### src/rtl/pipeline_hazard_ctrl_pkg.sv
// ============================================================================
// Module   : pipeline_hazard_ctrl_pkg
// Brief    : Shared encodings for the pipeline hazard controller.
// Revision : 1.0 - initial release
// ============================================================================
`default_nettype none

package pipeline_hazard_ctrl_pkg;

    // ALU operand source select
    localparam logic [1:0] c_FWD_RD  = 2'b00;
    localparam logic [1:0] c_FWD_WB  = 2'b01;
    localparam logic [1:0] c_FWD_MEM = 2'b10;

    // Memory-wait FSM state codes
    localparam logic [0:0] c_ST_RUN      = 1'b0;
    localparam logic [0:0] c_ST_MEM_WAIT = 1'b1;

endpackage

`default_nettype wire

### src/rtl/pipeline_hazard_ctrl_fwd_select.sv
// ============================================================================
// Module   : pipeline_hazard_ctrl_fwd_select
// Brief    : Bypass select for one Execute-stage operand (Memory beats WB).
// Revision : 1.0 - initial release
// ============================================================================
`default_nettype none

module pipeline_hazard_ctrl_fwd_select
    import pipeline_hazard_ctrl_pkg::*;
#(
    parameter int REG_ADDR_W = 5
) (
    input  logic [REG_ADDR_W-1:0] i_rs,
    input  logic [REG_ADDR_W-1:0] i_rd_m,
    input  logic                  i_we_m,
    input  logic [REG_ADDR_W-1:0] i_rd_wb,
    input  logic                  i_we_wb,
    output logic [1:0]            o_fwd
);

    logic w_rs_nz;
    logic w_hit_m;
    logic w_hit_wb;

    // x0 is hard-wired, so it never takes a bypass
    assign w_rs_nz  = (i_rs != '0);
    assign w_hit_m  = w_rs_nz & i_we_m  & (i_rd_m  == i_rs);
    assign w_hit_wb = w_rs_nz & i_we_wb & (i_rd_wb == i_rs);

    always_comb begin
        o_fwd = c_FWD_RD;
        if (w_hit_m) begin
            o_fwd = c_FWD_MEM;
        end else if (w_hit_wb) begin
            o_fwd = c_FWD_WB;
        end
    end

endmodule

`default_nettype wire

### src/rtl/pipeline_hazard_ctrl.sv
// ============================================================================
// Module   : pipeline_hazard_ctrl
// Brief    : Stall/flush/forward control for the 5-stage F-D-E-M-WB pipeline.
//            Define FORWARDING_EN to enable operand bypass; otherwise RAW
//            hazards against E/M writers stall Fetch/Decode.
// Revision : 1.0 - initial release
// ============================================================================
`default_nettype none

module pipeline_hazard_ctrl
    import pipeline_hazard_ctrl_pkg::*;
#(
    parameter int REG_ADDR_W  = 5,
    parameter int MEM_TIMEOUT = 64,
    parameter int CNT_W       = 16
) (
    input  logic                  clk,
    input  logic                  rst,
    input  logic [REG_ADDR_W-1:0] rs1_D,
    input  logic [REG_ADDR_W-1:0] rs2_D,
    input  logic [REG_ADDR_W-1:0] rs1_E,
    input  logic [REG_ADDR_W-1:0] rs2_E,
    input  logic [REG_ADDR_W-1:0] rd_E,
    input  logic [REG_ADDR_W-1:0] rd_M,
    input  logic [REG_ADDR_W-1:0] rd_WB,
    input  logic                  RF_WE_E,
    input  logic                  RF_WE_M,
    input  logic                  RF_WE_WB,
    input  logic                  Load_E,
    input  logic                  branch_taken_E,
    input  logic                  dm_req_M,
    input  logic                  dm_ready_M,
    output logic                  stall_F,
    output logic                  stall_D,
    output logic                  stall_E,
    output logic                  stall_M,
    output logic                  flush_D,
    output logic                  flush_E,
    output logic                  flush_WB,
    output logic [1:0]            fwd_a_E,
    output logic [1:0]            fwd_b_E,
    output logic                  mem_timeout_err,
    output logic [CNT_W-1:0]      stall_cnt
);

    localparam int c_WAIT_W = (MEM_TIMEOUT > 1) ? $clog2(MEM_TIMEOUT) : 1;
    localparam logic [c_WAIT_W-1:0] c_WAIT_LAST = c_WAIT_W'(MEM_TIMEOUT - 1);

    logic [0:0]          r_state;
    logic [c_WAIT_W-1:0] r_wait_cnt;
    logic                r_err;
    logic [CNT_W-1:0]    r_stall_cnt;

    logic       w_mem_wait;
    logic       w_hit_e;
    logic       w_hit_m;
    logic       w_d_hazard;
    logic [1:0] w_fwd_a;
    logic [1:0] w_fwd_b;

    assign w_mem_wait = ((r_state == c_ST_MEM_WAIT) |
                         ((r_state == c_ST_RUN) & dm_req_M & ~dm_ready_M)) & ~dm_ready_M;

    assign w_hit_e = (rd_E != '0) & ((rd_E == rs1_D) | (rd_E == rs2_D));
    assign w_hit_m = (rd_M != '0) & ((rd_M == rs1_D) | (rd_M == rs2_D));

`ifdef FORWARDING_EN
    assign w_d_hazard = Load_E & RF_WE_E & w_hit_e;

    pipeline_hazard_ctrl_fwd_select #(
        .REG_ADDR_W (REG_ADDR_W)
    ) u_fwd_a (
        .i_rs    (rs1_E),
        .i_rd_m  (rd_M),
        .i_we_m  (RF_WE_M),
        .i_rd_wb (rd_WB),
        .i_we_wb (RF_WE_WB),
        .o_fwd   (w_fwd_a)
    );

    pipeline_hazard_ctrl_fwd_select #(
        .REG_ADDR_W (REG_ADDR_W)
    ) u_fwd_b (
        .i_rs    (rs2_E),
        .i_rd_m  (rd_M),
        .i_we_m  (RF_WE_M),
        .i_rd_wb (rd_WB),
        .i_we_wb (RF_WE_WB),
        .o_fwd   (w_fwd_b)
    );
`else
    logic w_unused_fwd;

    // Without bypass, any pending E/M write to a Decode source must drain first
    assign w_d_hazard   = (RF_WE_E & w_hit_e) | (RF_WE_M & w_hit_m);
    assign w_fwd_a      = c_FWD_RD;
    assign w_fwd_b      = c_FWD_RD;
    assign w_unused_fwd = ^{rs1_E, rs2_E, rd_WB, RF_WE_WB, Load_E};
`endif

    always_comb begin
        stall_F  = 1'b0;
        stall_D  = 1'b0;
        stall_E  = 1'b0;
        stall_M  = 1'b0;
        flush_D  = 1'b0;
        flush_E  = 1'b0;
        flush_WB = 1'b0;
        fwd_a_E  = c_FWD_RD;
        fwd_b_E  = c_FWD_RD;
        if (rst) begin
            flush_D  = 1'b1;
            flush_E  = 1'b1;
            flush_WB = 1'b1;
        end else begin
            fwd_a_E = w_fwd_a;
            fwd_b_E = w_fwd_b;
            // Memory wait freezes everything up to M; branch/load-use wait their turn
            if (w_mem_wait) begin
                stall_F  = 1'b1;
                stall_D  = 1'b1;
                stall_E  = 1'b1;
                stall_M  = 1'b1;
                flush_WB = 1'b1;
            end else if (branch_taken_E) begin
                flush_D = 1'b1;
                flush_E = 1'b1;
            end else if (w_d_hazard) begin
                stall_F = 1'b1;
                stall_D = 1'b1;
                flush_E = 1'b1;
            end
        end
    end

    always_ff @(posedge clk) begin
        if (rst) begin
            r_state     <= c_ST_RUN;
            r_wait_cnt  <= '0;
            r_err       <= 1'b0;
            r_stall_cnt <= '0;
        end else begin
            case (r_state)
                c_ST_RUN: begin
                    if (dm_req_M & ~dm_ready_M) begin
                        r_state    <= c_ST_MEM_WAIT;
                        r_wait_cnt <= '0;
                    end
                end
                default: begin
                    if (dm_ready_M) begin
                        r_state <= c_ST_RUN;
                    end else if (r_wait_cnt == c_WAIT_LAST) begin
                        r_err <= 1'b1;
                    end else begin
                        r_wait_cnt <= r_wait_cnt + c_WAIT_W'(1);
                    end
                end
            endcase
            if (stall_F && (r_stall_cnt != '1)) begin
                r_stall_cnt <= r_stall_cnt + CNT_W'(1);
            end
        end
    end

    assign mem_timeout_err = r_err;
    assign stall_cnt       = r_stall_cnt;

endmodule

`default_nettype wire
### config.mk
export PLATFORM = asap7
export DESIGN_NAME = pipeline_hazard_ctrl
export DESIGN_NICKNAME = d
export VERILOG_FILES = /design/src/rtl/pipeline_hazard_ctrl_pkg.sv /design/src/rtl/pipeline_hazard_ctrl_fwd_select.sv /design/src/rtl/pipeline_hazard_ctrl.sv
export SDC_FILE = /design/constraint.sdc
export NUM_CORES = 1
export LEC_CHECK = 0
export ABC_AREA = 1
export ABC_CLOCK_PERIOD_IN_PS = 540
export BUFFER_PORTS_ARGS = -buffer_cell BUFx2_ASAP7_75t_R
export CAP_MARGIN = 20
export CORE_MARGIN = 1
export CORE_UTILIZATION = 30
export CORNER = WC
export DETAILED_ROUTE_END_ITERATION = 7
export PLACE_DENSITY = 0.59
export SYNTH_ARGS = -nofsm -noshare
export SYNTH_HDL_FRONTEND = slang
export SYNTH_SLANG_ARGS = --single-unit
### constraint.sdc
# times in ps, capacitances in fF
create_clock -name clk -period 540 [get_ports clk]
set_input_delay 108 -clock clk [delete_from_list [all_inputs] [get_ports clk]]
set_output_delay 108 -clock clk [all_outputs]
set_load 5 [all_outputs]
==> reports/summary.txt, run 1 <==
Crit. path cell count -> 4
Setup_tns -> 0 ps
Clock Pin Slew Worst Setup and Hold Paths -> 68 ps
Slew Viols, Final -> 0
Sequential fraction of the synthesis area -> 23.8%
CTS Buffer Depth -> 2
Gpl congestion -> 0.506
Share of cells above drive strength 1 -> 39.4%
Slowest cell on crit path -> DFFHQNx1
CTS H-tree lvls -> 1
DRT Pass-1 Iters -> 3
Congestion Overflow GR -> 0
Synth Area per Inst -> 0.127 um^2
Count of input and output buffers -> 50
Max frequency -> 1980 MHz
Clock sink total -> 24
Setup Crit Path Kind -> flip-flop to primary output
Largest net degree at the start of global routing -> 19
CP top delay family -> compound AO/OA/AOI/OAI gates
DRC -> 0
CTS root buf -> BUFx2
Hold_ws -> 78.6 ps
CP max stage delay -> 117 ps
Ports -> 72
Vias in the first global route -> 1956
Flops & latches, synth -> 24
Design area -> 34.8 um^2
Min cycle time layout -> 504 ps
Hold Startpoint -> stall_cnt[15]
Number of library cell types mapped by synthesis -> 27
Nets -> 324
Worst-Margin Slew -> 182 ps
Worst hold path class -> flip-flop to flip-flop
Initial DRC count -> 45
Mapped Area -> 29.4 um^2
RSZ-0062 raised after global routing -> no
Power Dens Cells -> 2430 nW/um^2
Crit path capture type -> primary output
Reg2Reg Capture Point -> stall_cnt[5]
Die area -> 142 um^2
First-pass GRT wire length -> 873 um
Finished Core Util -> 36.4%
Ant diodes -> 0
Final ANT Viol Nets -> 0
Outcome -> complete, no violations
DP Area -> 34.5 um^2
Worst slew margin -> 43.1%
# Max-Cap Violations -> 0
HPWL after detailed placement -> 432 um
Crit-path cells -> AO21x1 > AO21x1 > AOI21x1 > BUFx2
R2R setup slack -> 58 ps
Num rows -> 36
Total GRT Usage -> 4.75%
Hold Crit Depth -> 1
CTS resizes -> 0
Via count -> 1964
M4 routed WL -> 58 um
CP max FO -> 5
Routed Wire Length -> 525 um
Synth-to-layout area growth -> 18.3%
Die width -> 11.9 um
Wirelength per Cell -> 1.50 um
Worst vdd ir -> 0.724 mV
Worst Skew -> 7.04 ps
Most used cell, CP -> AO21x1
Core footprint -> 95.5 um^2
Fin crit share -> 93.3%
Critical Path AT -> 396 ps
Worst path bufs/invs -> 1
Worst setup SP type -> flip-flop
M2 wire length -> 222 um
Synth Instances -> 232
Post-CTS Setup Bufs -> 0
Initial Util -> 30.8%
Via density -> 5.60
Placed Cells incl. Taps -> 347
CTS tree -> built
RR Startpoint -> stall_cnt[1]
CTS Buf Count -> 3
Routed wl M3 -> 229 um
Non-Filler Instances -> 351
Leakage -> 0.407 uW
Critical Path RT -> 432 ps
Die height -> 11.9 um
Setup violations, final -> 0
Worst-skew pair later-pin latency -> 75 ps
R2R cell count -> 9
CTS Hold Bufs -> 0
Worst Hold Path EP -> stall_cnt[15]
Final hold violation count -> 0
Ys Warns -> 1
-- report_power, final --
group          internal (uW)  switching (uW)
Sequential              41.6           0.349
Clock                   7.13            13.2
Combinational           9.82            12.1
-- layout by cell type, fill, tap and decap left out --
| cell type | instances |
|---|---|
| BUFx2 | 57 |
| INVx1 | 29 |
| XOR2x2 | 27 |
| NOR2x1 | 24 |
| DFFHQNx1 | 24 |
| AOI21x1 | 20 |
| NAND3x1 | 19 |
| OAI21x1 | 19 |
| AO21x1 | 10 |
| NAND2x1 | 9 |
| AND3x1 | 6 |
| XNOR2x2 | 4 |
| TIELOx1 | 4 |
| INVx2 | 3 |
| OR3x1 | 3 |
| NOR2x2 | 3 |
| OA21x2 | 3 |
| BUFx6f | 3 |
| NAND2x2 | 2 |
| AND2x2 | 2 |
| OA211x2 | 2 |
| NAND3x2 | 1 |
| AND3x2 | 1 |
| NOR3x1 | 1 |
| AOI211x1 | 1 |
| BUFx4f | 1 |
| BUFx3 | 1 |
-- per-layer routing --
layer  global-route usage (%)  vias up  part of all wire [%]
M1                          -      822                     -
M4                       2.66       18                    11
M2                       10.7     1032                    42
M5                       1.20        0                   2.7
M7                          0        -                     0
M6                          0        0                     0
M3                       8.77       92                    44
-- area by class of cell --
cell class / count / area, um^2
Fill cell: 477 / 60.7
Multi-Input combinational cell: 157 / 19.3
Sequential cell: 24 / 7.00
Timing Repair Buffer: 58 / 4.46
Tap cell: 72 / 2.10
Inverter: 32 / 1.44
Clock buffer: 4 / 0.335
Tie cell: 4 / 0.175
-- cell usage after synthesis --
cell | n | area [um^2]
AND3x1 | 6 | 0.525
DFFHQNx1 | 24 | 7.00
NAND3x2 | 1 | 0.292
XOR2x2 | 27 | 4.33
NAND3x1 | 19 | 3.05
BUFx12f | 1 | 0.262
OR3x1 | 3 | 0.262
NOR3x1 | 1 | 0.160
INVx2 | 3 | 0.175
OA211x2 | 2 | 0.233
BUFx6f | 1 | 0.146
NAND2x2 | 2 | 0.292
NOR2x2 | 3 | 0.437
AOI211x1 | 1 | 0.175
TIELOx1 | 1 | 0.0437
NAND2x1 | 9 | 0.787
OAI21x1 | 19 | 2.22
BUFx3 | 5 | 0.437
INVx1 | 29 | 1.27
BUFx2 | 11 | 0.802
AND3x2 | 1 | 0.102
AND2x2 | 2 | 0.175
AOI21x1 | 20 | 2.33
NOR2x1 | 24 | 2.10
OA21x2 | 3 | 0.306
AO21x1 | 10 | 0.875
XNOR2x2 | 4 | 0.642
-- worst reg2reg max path: cells and delay by family (launching register included) --
family	cells	stage delay (ps)
flops	1	116
simple gates	6	246
compound gates	2	42
buf+inv	1	57
-- logic make-up after synthesis --
family,synth area share [%]
compound gates,20.9
buf+inv,10.5
simple gates,27.8
xor+xnor,16.9
flops,23.8
other cells,0.149
-- state kept, by name (all words and copies together), names as in the netlist --
register,count
r_wait_cnt,6
r_state,1
mem_timeout_err,1
stall_cnt,16
-- through the flow --
stage,setup WS (ps),total power [uW]
floorplan,8.58,61.4
global placement,52.6,66.3
finish,36.1,84.7
detailed placement,53.5,66.3
CTS,28.4,85.5
global route,13.0,87.6
-- worst max path at each step --
stage	end	slack, ps	startpoint
6_report	stall_F	36	r_state
5_1_grt	stall_F	13	r_state
4_1_cts	stall_F	28	r_state
3_5_place_dp	stall_F	53	rd_E[3]
3_3_place_gp	stall_F	53	rd_E[3]
2_1_floorplan	stall_F	9	dm_req_M
Power figures use the tool's default switching activity.
==> inputs of run 2 (changes only) <==
Settings changed: CORE_ASPECT_RATIO from default to 0.9, GPL_TIMING_DRIVEN from default to 0, MAX_ROUTING_LAYER from default to M5.
==> reports/summary.txt, run 2 (synthesized netlist as in run 1, its figures left out) <==
Outcome -> complete, no violations
Vias in the first global route -> 1996 (+2.0%)
Commonest non-fill, non-tap cell in the layout -> BUFx2
RR Startpoint -> r_state
Setup Crit Path Kind -> input pin to flip-flop
CP top delay family -> buffers and inverters
Clock sink total -> 24 (unchanged)
Multi-input logic area -> 19.3 um^2 (about the same)
Core footprint -> 95.2 um^2 (-0.37%)
Register area -> 7.00 um^2 (unchanged)
Critical Path AT -> 571 ps (+175 ps)
RSZ-0062 raised after global routing -> no
Routed wl M3 -> 227 um (-0.87%)
Congestion Overflow GR -> 0 (unchanged)
# Max-Cap Violations -> 0 (unchanged)
Gpl congestion -> 0.554 (+9.6%)
M4 routed WL -> 49 um (-16%)
Worst hold path class -> flip-flop to flip-flop
Routed Wire Length -> 520 um (-0.95%)
Flop pwr share -> 49.6% (about the same)
Final hold violation count -> 0 (unchanged)
Internal Pwr Total -> 58.0 uW (-0.82%)
Worst slew margin -> 59.4% (+16 points)
Wirelength per Cell -> 1.44 um (-4.0%)
CTS tree -> built
HPWL after detailed placement -> 431 um (-0.19%)
Initial Util -> 30.9% (+0.11 points)
Num rows -> 34 (-5.6%)
Fin crit share -> 96.1% (+2.8 points)
Worst Skew -> 10.4 ps (+3.38 ps)
CTS Hold Bufs -> 0 (unchanged)
Crit path capture type -> flip-flop
DP Area -> 35.2 um^2 (+2.2%)
Max reg flops -> 16 (unchanged)
Largest net degree at the start of global routing -> 15 (-4)
Synth-to-layout area growth -> 22.1%
Combinational share of power -> 28.4% (+2.1 points)
Leakage -> 0.439 uW (+8.0%)
Most used cell, CP -> AOI21x1
Max frequency -> 1930 MHz (-2.9%)
Crit-path cells -> BUFx2 > XOR2x2 > NOR2x1 > NAND3x1 > AOI21x1 > NOR2x1 > AOI21x1 > BUFx10 > BUFx2 > INVx2 > BUFx3 > OAI21x1 > AOI21x1
Slew Viols, Final -> 0 (unchanged)
CTS Buf Count -> 3 (unchanged)
DRC -> 0 (unchanged)
Die area -> 142 um^2 (about the same)
Ports -> 72 (unchanged)
Slowest cell on crit path -> BUFx2
Final ANT Viol Nets -> 0 (unchanged)
Die height -> 11.4 um (-4.3%)
CP max stage delay -> 69 ps (-49 ps)
Worst Hold Path EP -> stall_cnt[15]
M2 wire length -> 230 um (+3.6%)
Clock Pin Slew Worst Setup and Hold Paths -> 66 ps (-2 ps)
Count of input and output buffers -> 50 (unchanged)
Via density -> 5.38 (-3.9%)
Most frequent cells in the layout -> BUFx2 (70), INVx1 (29), XOR2x2 (27)
Setup violations, final -> 0 (unchanged)
Via count -> 1947 (-0.87%)
Place WS -> -32.1 ps (-85.5 ps)
P_sw -> 26.2 uW (+2.0%)
Share of cells above drive strength 1 -> 42.9% (+3.4 points)
Reg2Reg Capture Point -> stall_cnt[0]
Setup_tns -> 0 ps (unchanged)
Total GRT Usage -> 6.24% (+1.5 points)
CTS Buffer Depth -> 2 (unchanged)
Hold Crit Depth -> 1 (unchanged)
DRT Pass-1 Iters -> 4 (+1)
Worst path bufs/invs -> 5 (+4)
Worst-skew pair later-pin latency -> 78 ps (+3 ps)
Worst Slack Setup Final -> 21.1 ps (-15.0 ps)
CP max FO -> 13 (+8)
Crit. path cell count -> 13 (+9)
Max Used Layer -> M5
Critical Path RT -> 592 ps (+160 ps)
Design area -> 35.9 um^2 (+3.2%)
First-pass GRT wire length -> 872 um (-0.11%)
CTS H-tree lvls -> 1 (unchanged)
Clock Power Share -> 22.0% (-2.0 points)
R2R cell count -> 10 (+1)
Hold Startpoint -> stall_cnt[15]
Ant diodes -> 0 (unchanged)
Worst setup SP type -> input pin
Power Dens Cells -> 2360 nW/um^2 (-3.1%)
Sw Ratio -> 31.0% (+0.58 points)
Die width -> 12.4 um (+4.5%)
Min cycle time layout -> 519 ps (+15.0 ps)
CTS root buf -> BUFx2
Worst-Margin Slew -> 130 ps (-52.3 ps)
Initial DRC count -> 20 (-56%)
R2R setup slack -> 28 ps (-30 ps)
Worst vdd ir -> 1.29 mV (+79%)
Nets -> 339 (+4.6%)
Filler instances -> 476 (-0.21%)
Finished Core Util -> 37.7% (+1.3 points)
==> run 2: cell count changes in the layout (fill, tap and decap cells not counted) <==
cell     before  now
AO21x1       10    9
AO21x2        0    1
BUFx10        0    1
BUFx12f       0    1
BUFx2        57   70
BUFx3         1    3
BUFx6f        3    0
INVx3         0    1
==> run 2: repair_timing <==
item | in CTS | in global routing
resized for setup | 3 | 1
hold endpoints to repair | 0 | 0
pin swaps | 0 | 1
setup endpoints to repair | 2 | 12
setup buffers | 4 | 3
==> run 2: worst reg2reg max path: stages, from the launching register on <==
cell,delay (ps)
DFFHQNx1,94
AO21x2,50
AO21x1,34
BUFx2,33
AOI21x1,24
BUFx10,36
BUFx2,78
INVx2,55
BUFx3,60
OAI21x1,28
AOI21x1,17
==> run 2: cell type report <==
type                    instances  area share [%]
well taps                      68            5.52
clock buffers                   3           0.609
inverters                      32            4.02
multi-input cells             157            53.7
repair buffers                 57            11.7
tie cells                       4           0.487
flip-flops and latches         24            19.5
clock inverters                 1           0.203
plain buffers                  16            4.26
==> run 2: worst max-delay path by stage <==
stage / start / slack, ps / to
3_3_place_gp: dm_req_M / -32 / stall_F
4_1_cts: r_state / -5 / stall_F
6_report: rd_E[4] / 21 / stall_cnt[0]
2_1_floorplan: dm_req_M / 9 / stall_F
5_1_grt: r_state / 2 / stall_F
3_5_place_dp: dm_req_M / -32 / stall_F
==> run 2: metrics by stage <==
step	instances	hold slack [ps]	power (uW)
after floorplan	235	76.4	61.4
after global placement	353	78.8	67.4
after detailed placement	353	79.8	67.5
after CTS	360	79.2	85.4
after global routing	362	79.6	88.1
final	362	80.0	84.7
==> run 2: power by group through the flow <==
stage,Sequential (uW),Combinational [uW],Clock [uW]
2_1_floorplan,43.8,17.6,0
3_3_place_gp,43.8,23.6,0
3_5_place_dp,43.8,23.6,0
4_1_cts,42.0,24.1,19.3
5_1_grt,42.1,25.3,20.7
6_report,42.0,24.1,18.7
==> run 2: metal layers <==
layer / vias up / track usage (%)
M1: 852 / -
M6: 0 / -
M3: 95 / 8.98
M7: - / -
M5: 0 / 0.846
M2: 982 / 11.3
M4: 18 / 2.18
==> inputs of run 3 (changes only) <==
Settings changed: ABC_AREA 1 to default, PLACE_DENSITY 0.59 to 0.6.
==> reports/summary.txt, run 3 <==
Crit. path cell count -> 8 (-5)
Critical Path RT -> 432 ps (-160 ps)
Design area -> 31.0 um^2 (-14%)
Multi-input logic area -> 15.0 um^2 (-22%)
CP max stage delay -> 59 ps (-10 ps)
Placed Cells incl. Taps -> 315 (-11%)
Outcome -> complete, no violations
# Max-Cap Violations -> 0 (unchanged)
Worst setup SP type -> input pin
Place WS -> -71.4 ps (-39.3 ps)
Worst path bufs/invs -> 3 (-2)
Final ANT Viol Nets -> 0 (unchanged)
Most used cell, CP -> BUFx3
Vias in the first global route -> 1849 (-7.4%)
Wirelength per Cell -> 1.56 um (+8.7%)
Number of library cell types mapped by synthesis -> 32 (+19%)
M2 wire length -> 215 um (-6.5%)
Register area -> 7.00 um^2 (unchanged)
Worst slew margin -> 68.2% (+8.8 points)
Critical Path AT -> 422 ps (-148 ps)
Gpl congestion -> 0.585 (+5.5%)
RSZ-0062 raised after global routing -> no
Crit path capture type -> primary output
Worst-Margin Slew -> 102 ps (-28.3 ps)
Max Used Layer -> M5
Most frequent cells in the layout -> BUFx2 (44), INVx1 (30), DFFHQNx1 (24)
Ant diodes -> 0 (unchanged)
Non-Filler Instances -> 322 (-11%)
Most used DFF post-synth -> DFFHQNx1
CTS tree -> built
Post-synthesis async set-or-reset flop share -> 0% (unchanged)
Final hold violation count -> 0 (unchanged)
Max reg flops -> 16 (unchanged)
Synth area leader -> DFFHQNx1
HPWL after detailed placement -> 418 um (-3.0%)
Max frequency -> 1890 MHz (-2.2%)
Flops & latches, synth -> 24 (unchanged)
Finished Core Util -> 39.2% (+1.4 points)
Routed Wire Length -> 503 um (-3.3%)
Routed wl M3 -> 227 um (unchanged)
Worst Slack Setup Final -> 9.55 ps (-11.5 ps)
Initial DRC count -> 34 (+70%)
Die width -> 11.5 um (-7.7%)
First-pass GRT wire length -> 792 um (-9.2%)
Core footprint -> 79.1 um^2 (-17%)
Mapped Area -> 24.3 um^2 (-17%)
Slowest cell on crit path -> OR3x2
Crit-path cells -> BUFx3 > XNOR2x2 > AND5x1 > OA211x2 > OR3x2 > BUFx6f > AND2x4 > BUFx3
Synth Instances -> 201 (-13%)
Worst vdd ir -> 0.683 mV (-47%)
CTS Buffer Depth -> 2 (unchanged)
Num rows -> 31 (-8.8%)
Share of cells above drive strength 1 -> 43.5% (+0.60 points)
Worst Skew -> 8.17 ps (-2.26 ps)
Nets -> 305 (-10%)
DRT Pass-1 Iters -> 2 (-2)
Setup violations, final -> 0 (unchanged)
Largest net degree at the start of global routing -> 14 (-1)
Power Dens Cells -> 2740 nW/um^2 (+16%)
M4 routed WL -> 38 um (-22%)
Hold_ws -> 66.0 ps (-14.0 ps)
Via count -> 1911 (-1.8%)
Die area -> 121 um^2 (-15%)
Fin crit share -> 98.2% (+2.1 points)
Min cycle time layout -> 530 ps (+11.5 ps)
Via density -> 5.93 (+10%)
Synth-to-layout area growth -> 27.6%
Worst hold path class -> input pin to flip-flop
CTS Buf Count -> 3 (unchanged)
Synth top cells by count -> INVx1 (30), DFFHQNx1 (24), XNOR2x2 (22)
Worst-skew pair later-pin latency -> 75 ps (-3 ps)
R2R cell count -> 7 (-3)
Ys Warns -> 1 (unchanged)
Commonest non-fill, non-tap cell in the layout -> BUFx2
DP Area -> 29.9 um^2 (-15%)
CTS root buf -> BUFx2
Clock Pin Slew Worst Setup and Hold Paths -> 62 ps (-4 ps)
Synth Area per Inst -> 0.121 um^2 (-4.7%)
Ports -> 72 (unchanged)
Filler instances -> 427 (-10%)
Clock sink total -> 24 (unchanged)
CP top delay family -> simple AND/OR/NAND/NOR gates
Sequential fraction of the synthesis area -> 28.8% (+5.0 points)
Synth top area share -> 28.8% (+5.0 points)
CP max FO -> 2 (-11)
DRC -> 0 (unchanged)
Ranking of synthesized cells by area -> DFFHQNx1 (29%), XNOR2x2 (15%), AO21x1 (5.8%), INVx1 (5.4%), AND3x1 (4.3%)
Initial Util -> 30.7% (-0.20 points)
Leakage -> 0.388 uW (-12%)
Congestion Overflow GR -> 0 (unchanged)
Count leader, synth -> INVx1
Die height -> 10.5 um (-7.5%)
Hold Crit Depth -> 3 (+2)
CTS H-tree lvls -> 1 (unchanged)
Count of input and output buffers -> 49 (-2.0%)
Total GRT Usage -> 6.59% (+0.35 points)
Setup Crit Path Kind -> input pin to primary output
Slew Viols, Final -> 0 (unchanged)
run 3: cell types whose count changed after synthesis, sizes merged, moves of 8 or more:
cell	previous run	this run
XOR2	27	0
NAND3	20	1
OAI21	19	1
XNOR2	4	22
NOR2	27	11
AOI21	20	6
OR3	3	11
run 3: logic make-up (layout without fill, tap and decap cells):
kind of cell / Yosys count / in the layout / share of synthesized area (%)
buffers and inverters: 42 / 98 / 9.42
DFF: 24 / 24 / 28.8
and+or+nand+nor: 75 / 75 / 30.3
other: 1 / 4 / 0.180
AOI/OAI and AO/OA: 37 / 37 / 16.7
xor gates and xnor gates: 22 / 22 / 14.5
run 3: report_power, final:
part           total, uW  internal (uW)  switching [uW]
combinational       22.9           11.8            10.7
clock               19.8           7.12            12.7
sequential          42.1           41.6           0.500
run 3: repair_timing:
action | 4_1_cts | 5_1_grt
setup endpoints to repair | 2 | 1
pin swaps | 21 | 0
resized for setup | 28 | 1
hold buffers | 0 | 0
setup buffers | 4 | 0
hold endpoints to repair | 0 | 0
run 3: per-layer routing:
layer | GRT usage [%] | vias to the layer above
M1 | - | 799
M2 | 11.3 | 974
M3 | 9.64 | 107
M4 | 1.57 | 31
M5 | 2.26 | 0
M6 | - | 0
M7 | - | -
run 3: path summary, 6_finish.rpt:
| check | from | endpoint | slack, ps |
|---|---|---|---|
| worst min-delay path | dm_req_M | r_wait_cnt[5] | 66 |
| worst max register to register | stall_cnt[0] | stall_cnt[9] | 18 |
| worst max-delay path | rs2_D[4] | stall_D | 10 |
| worst min register to register | mem_timeout_err | mem_timeout_err | 78 |
run 3: layout make-up:
type	count	area share, %
well taps	62	5.84
repair buffers	53	14.1
clock buffers	4	1.08
flip-flops and latches	24	22.6
tie cells	4	0.565
inverters	30	4.24
multi-input cells	134	48.5
plain buffers	11	3.06
run 3: per-stage QoR:
step	total power (uW)	setup TNS, ps
finish	84.8	0
floorplan	59.2	0
CTS	85.4	0
global placement	65.3	-114
detailed placement	65.4	-119
global route	87.3	0
run 3: worst min-delay path, stage by stage:
cell	delay [ps]
BUFx2	21
AO21x1	28
AOI21x1	14
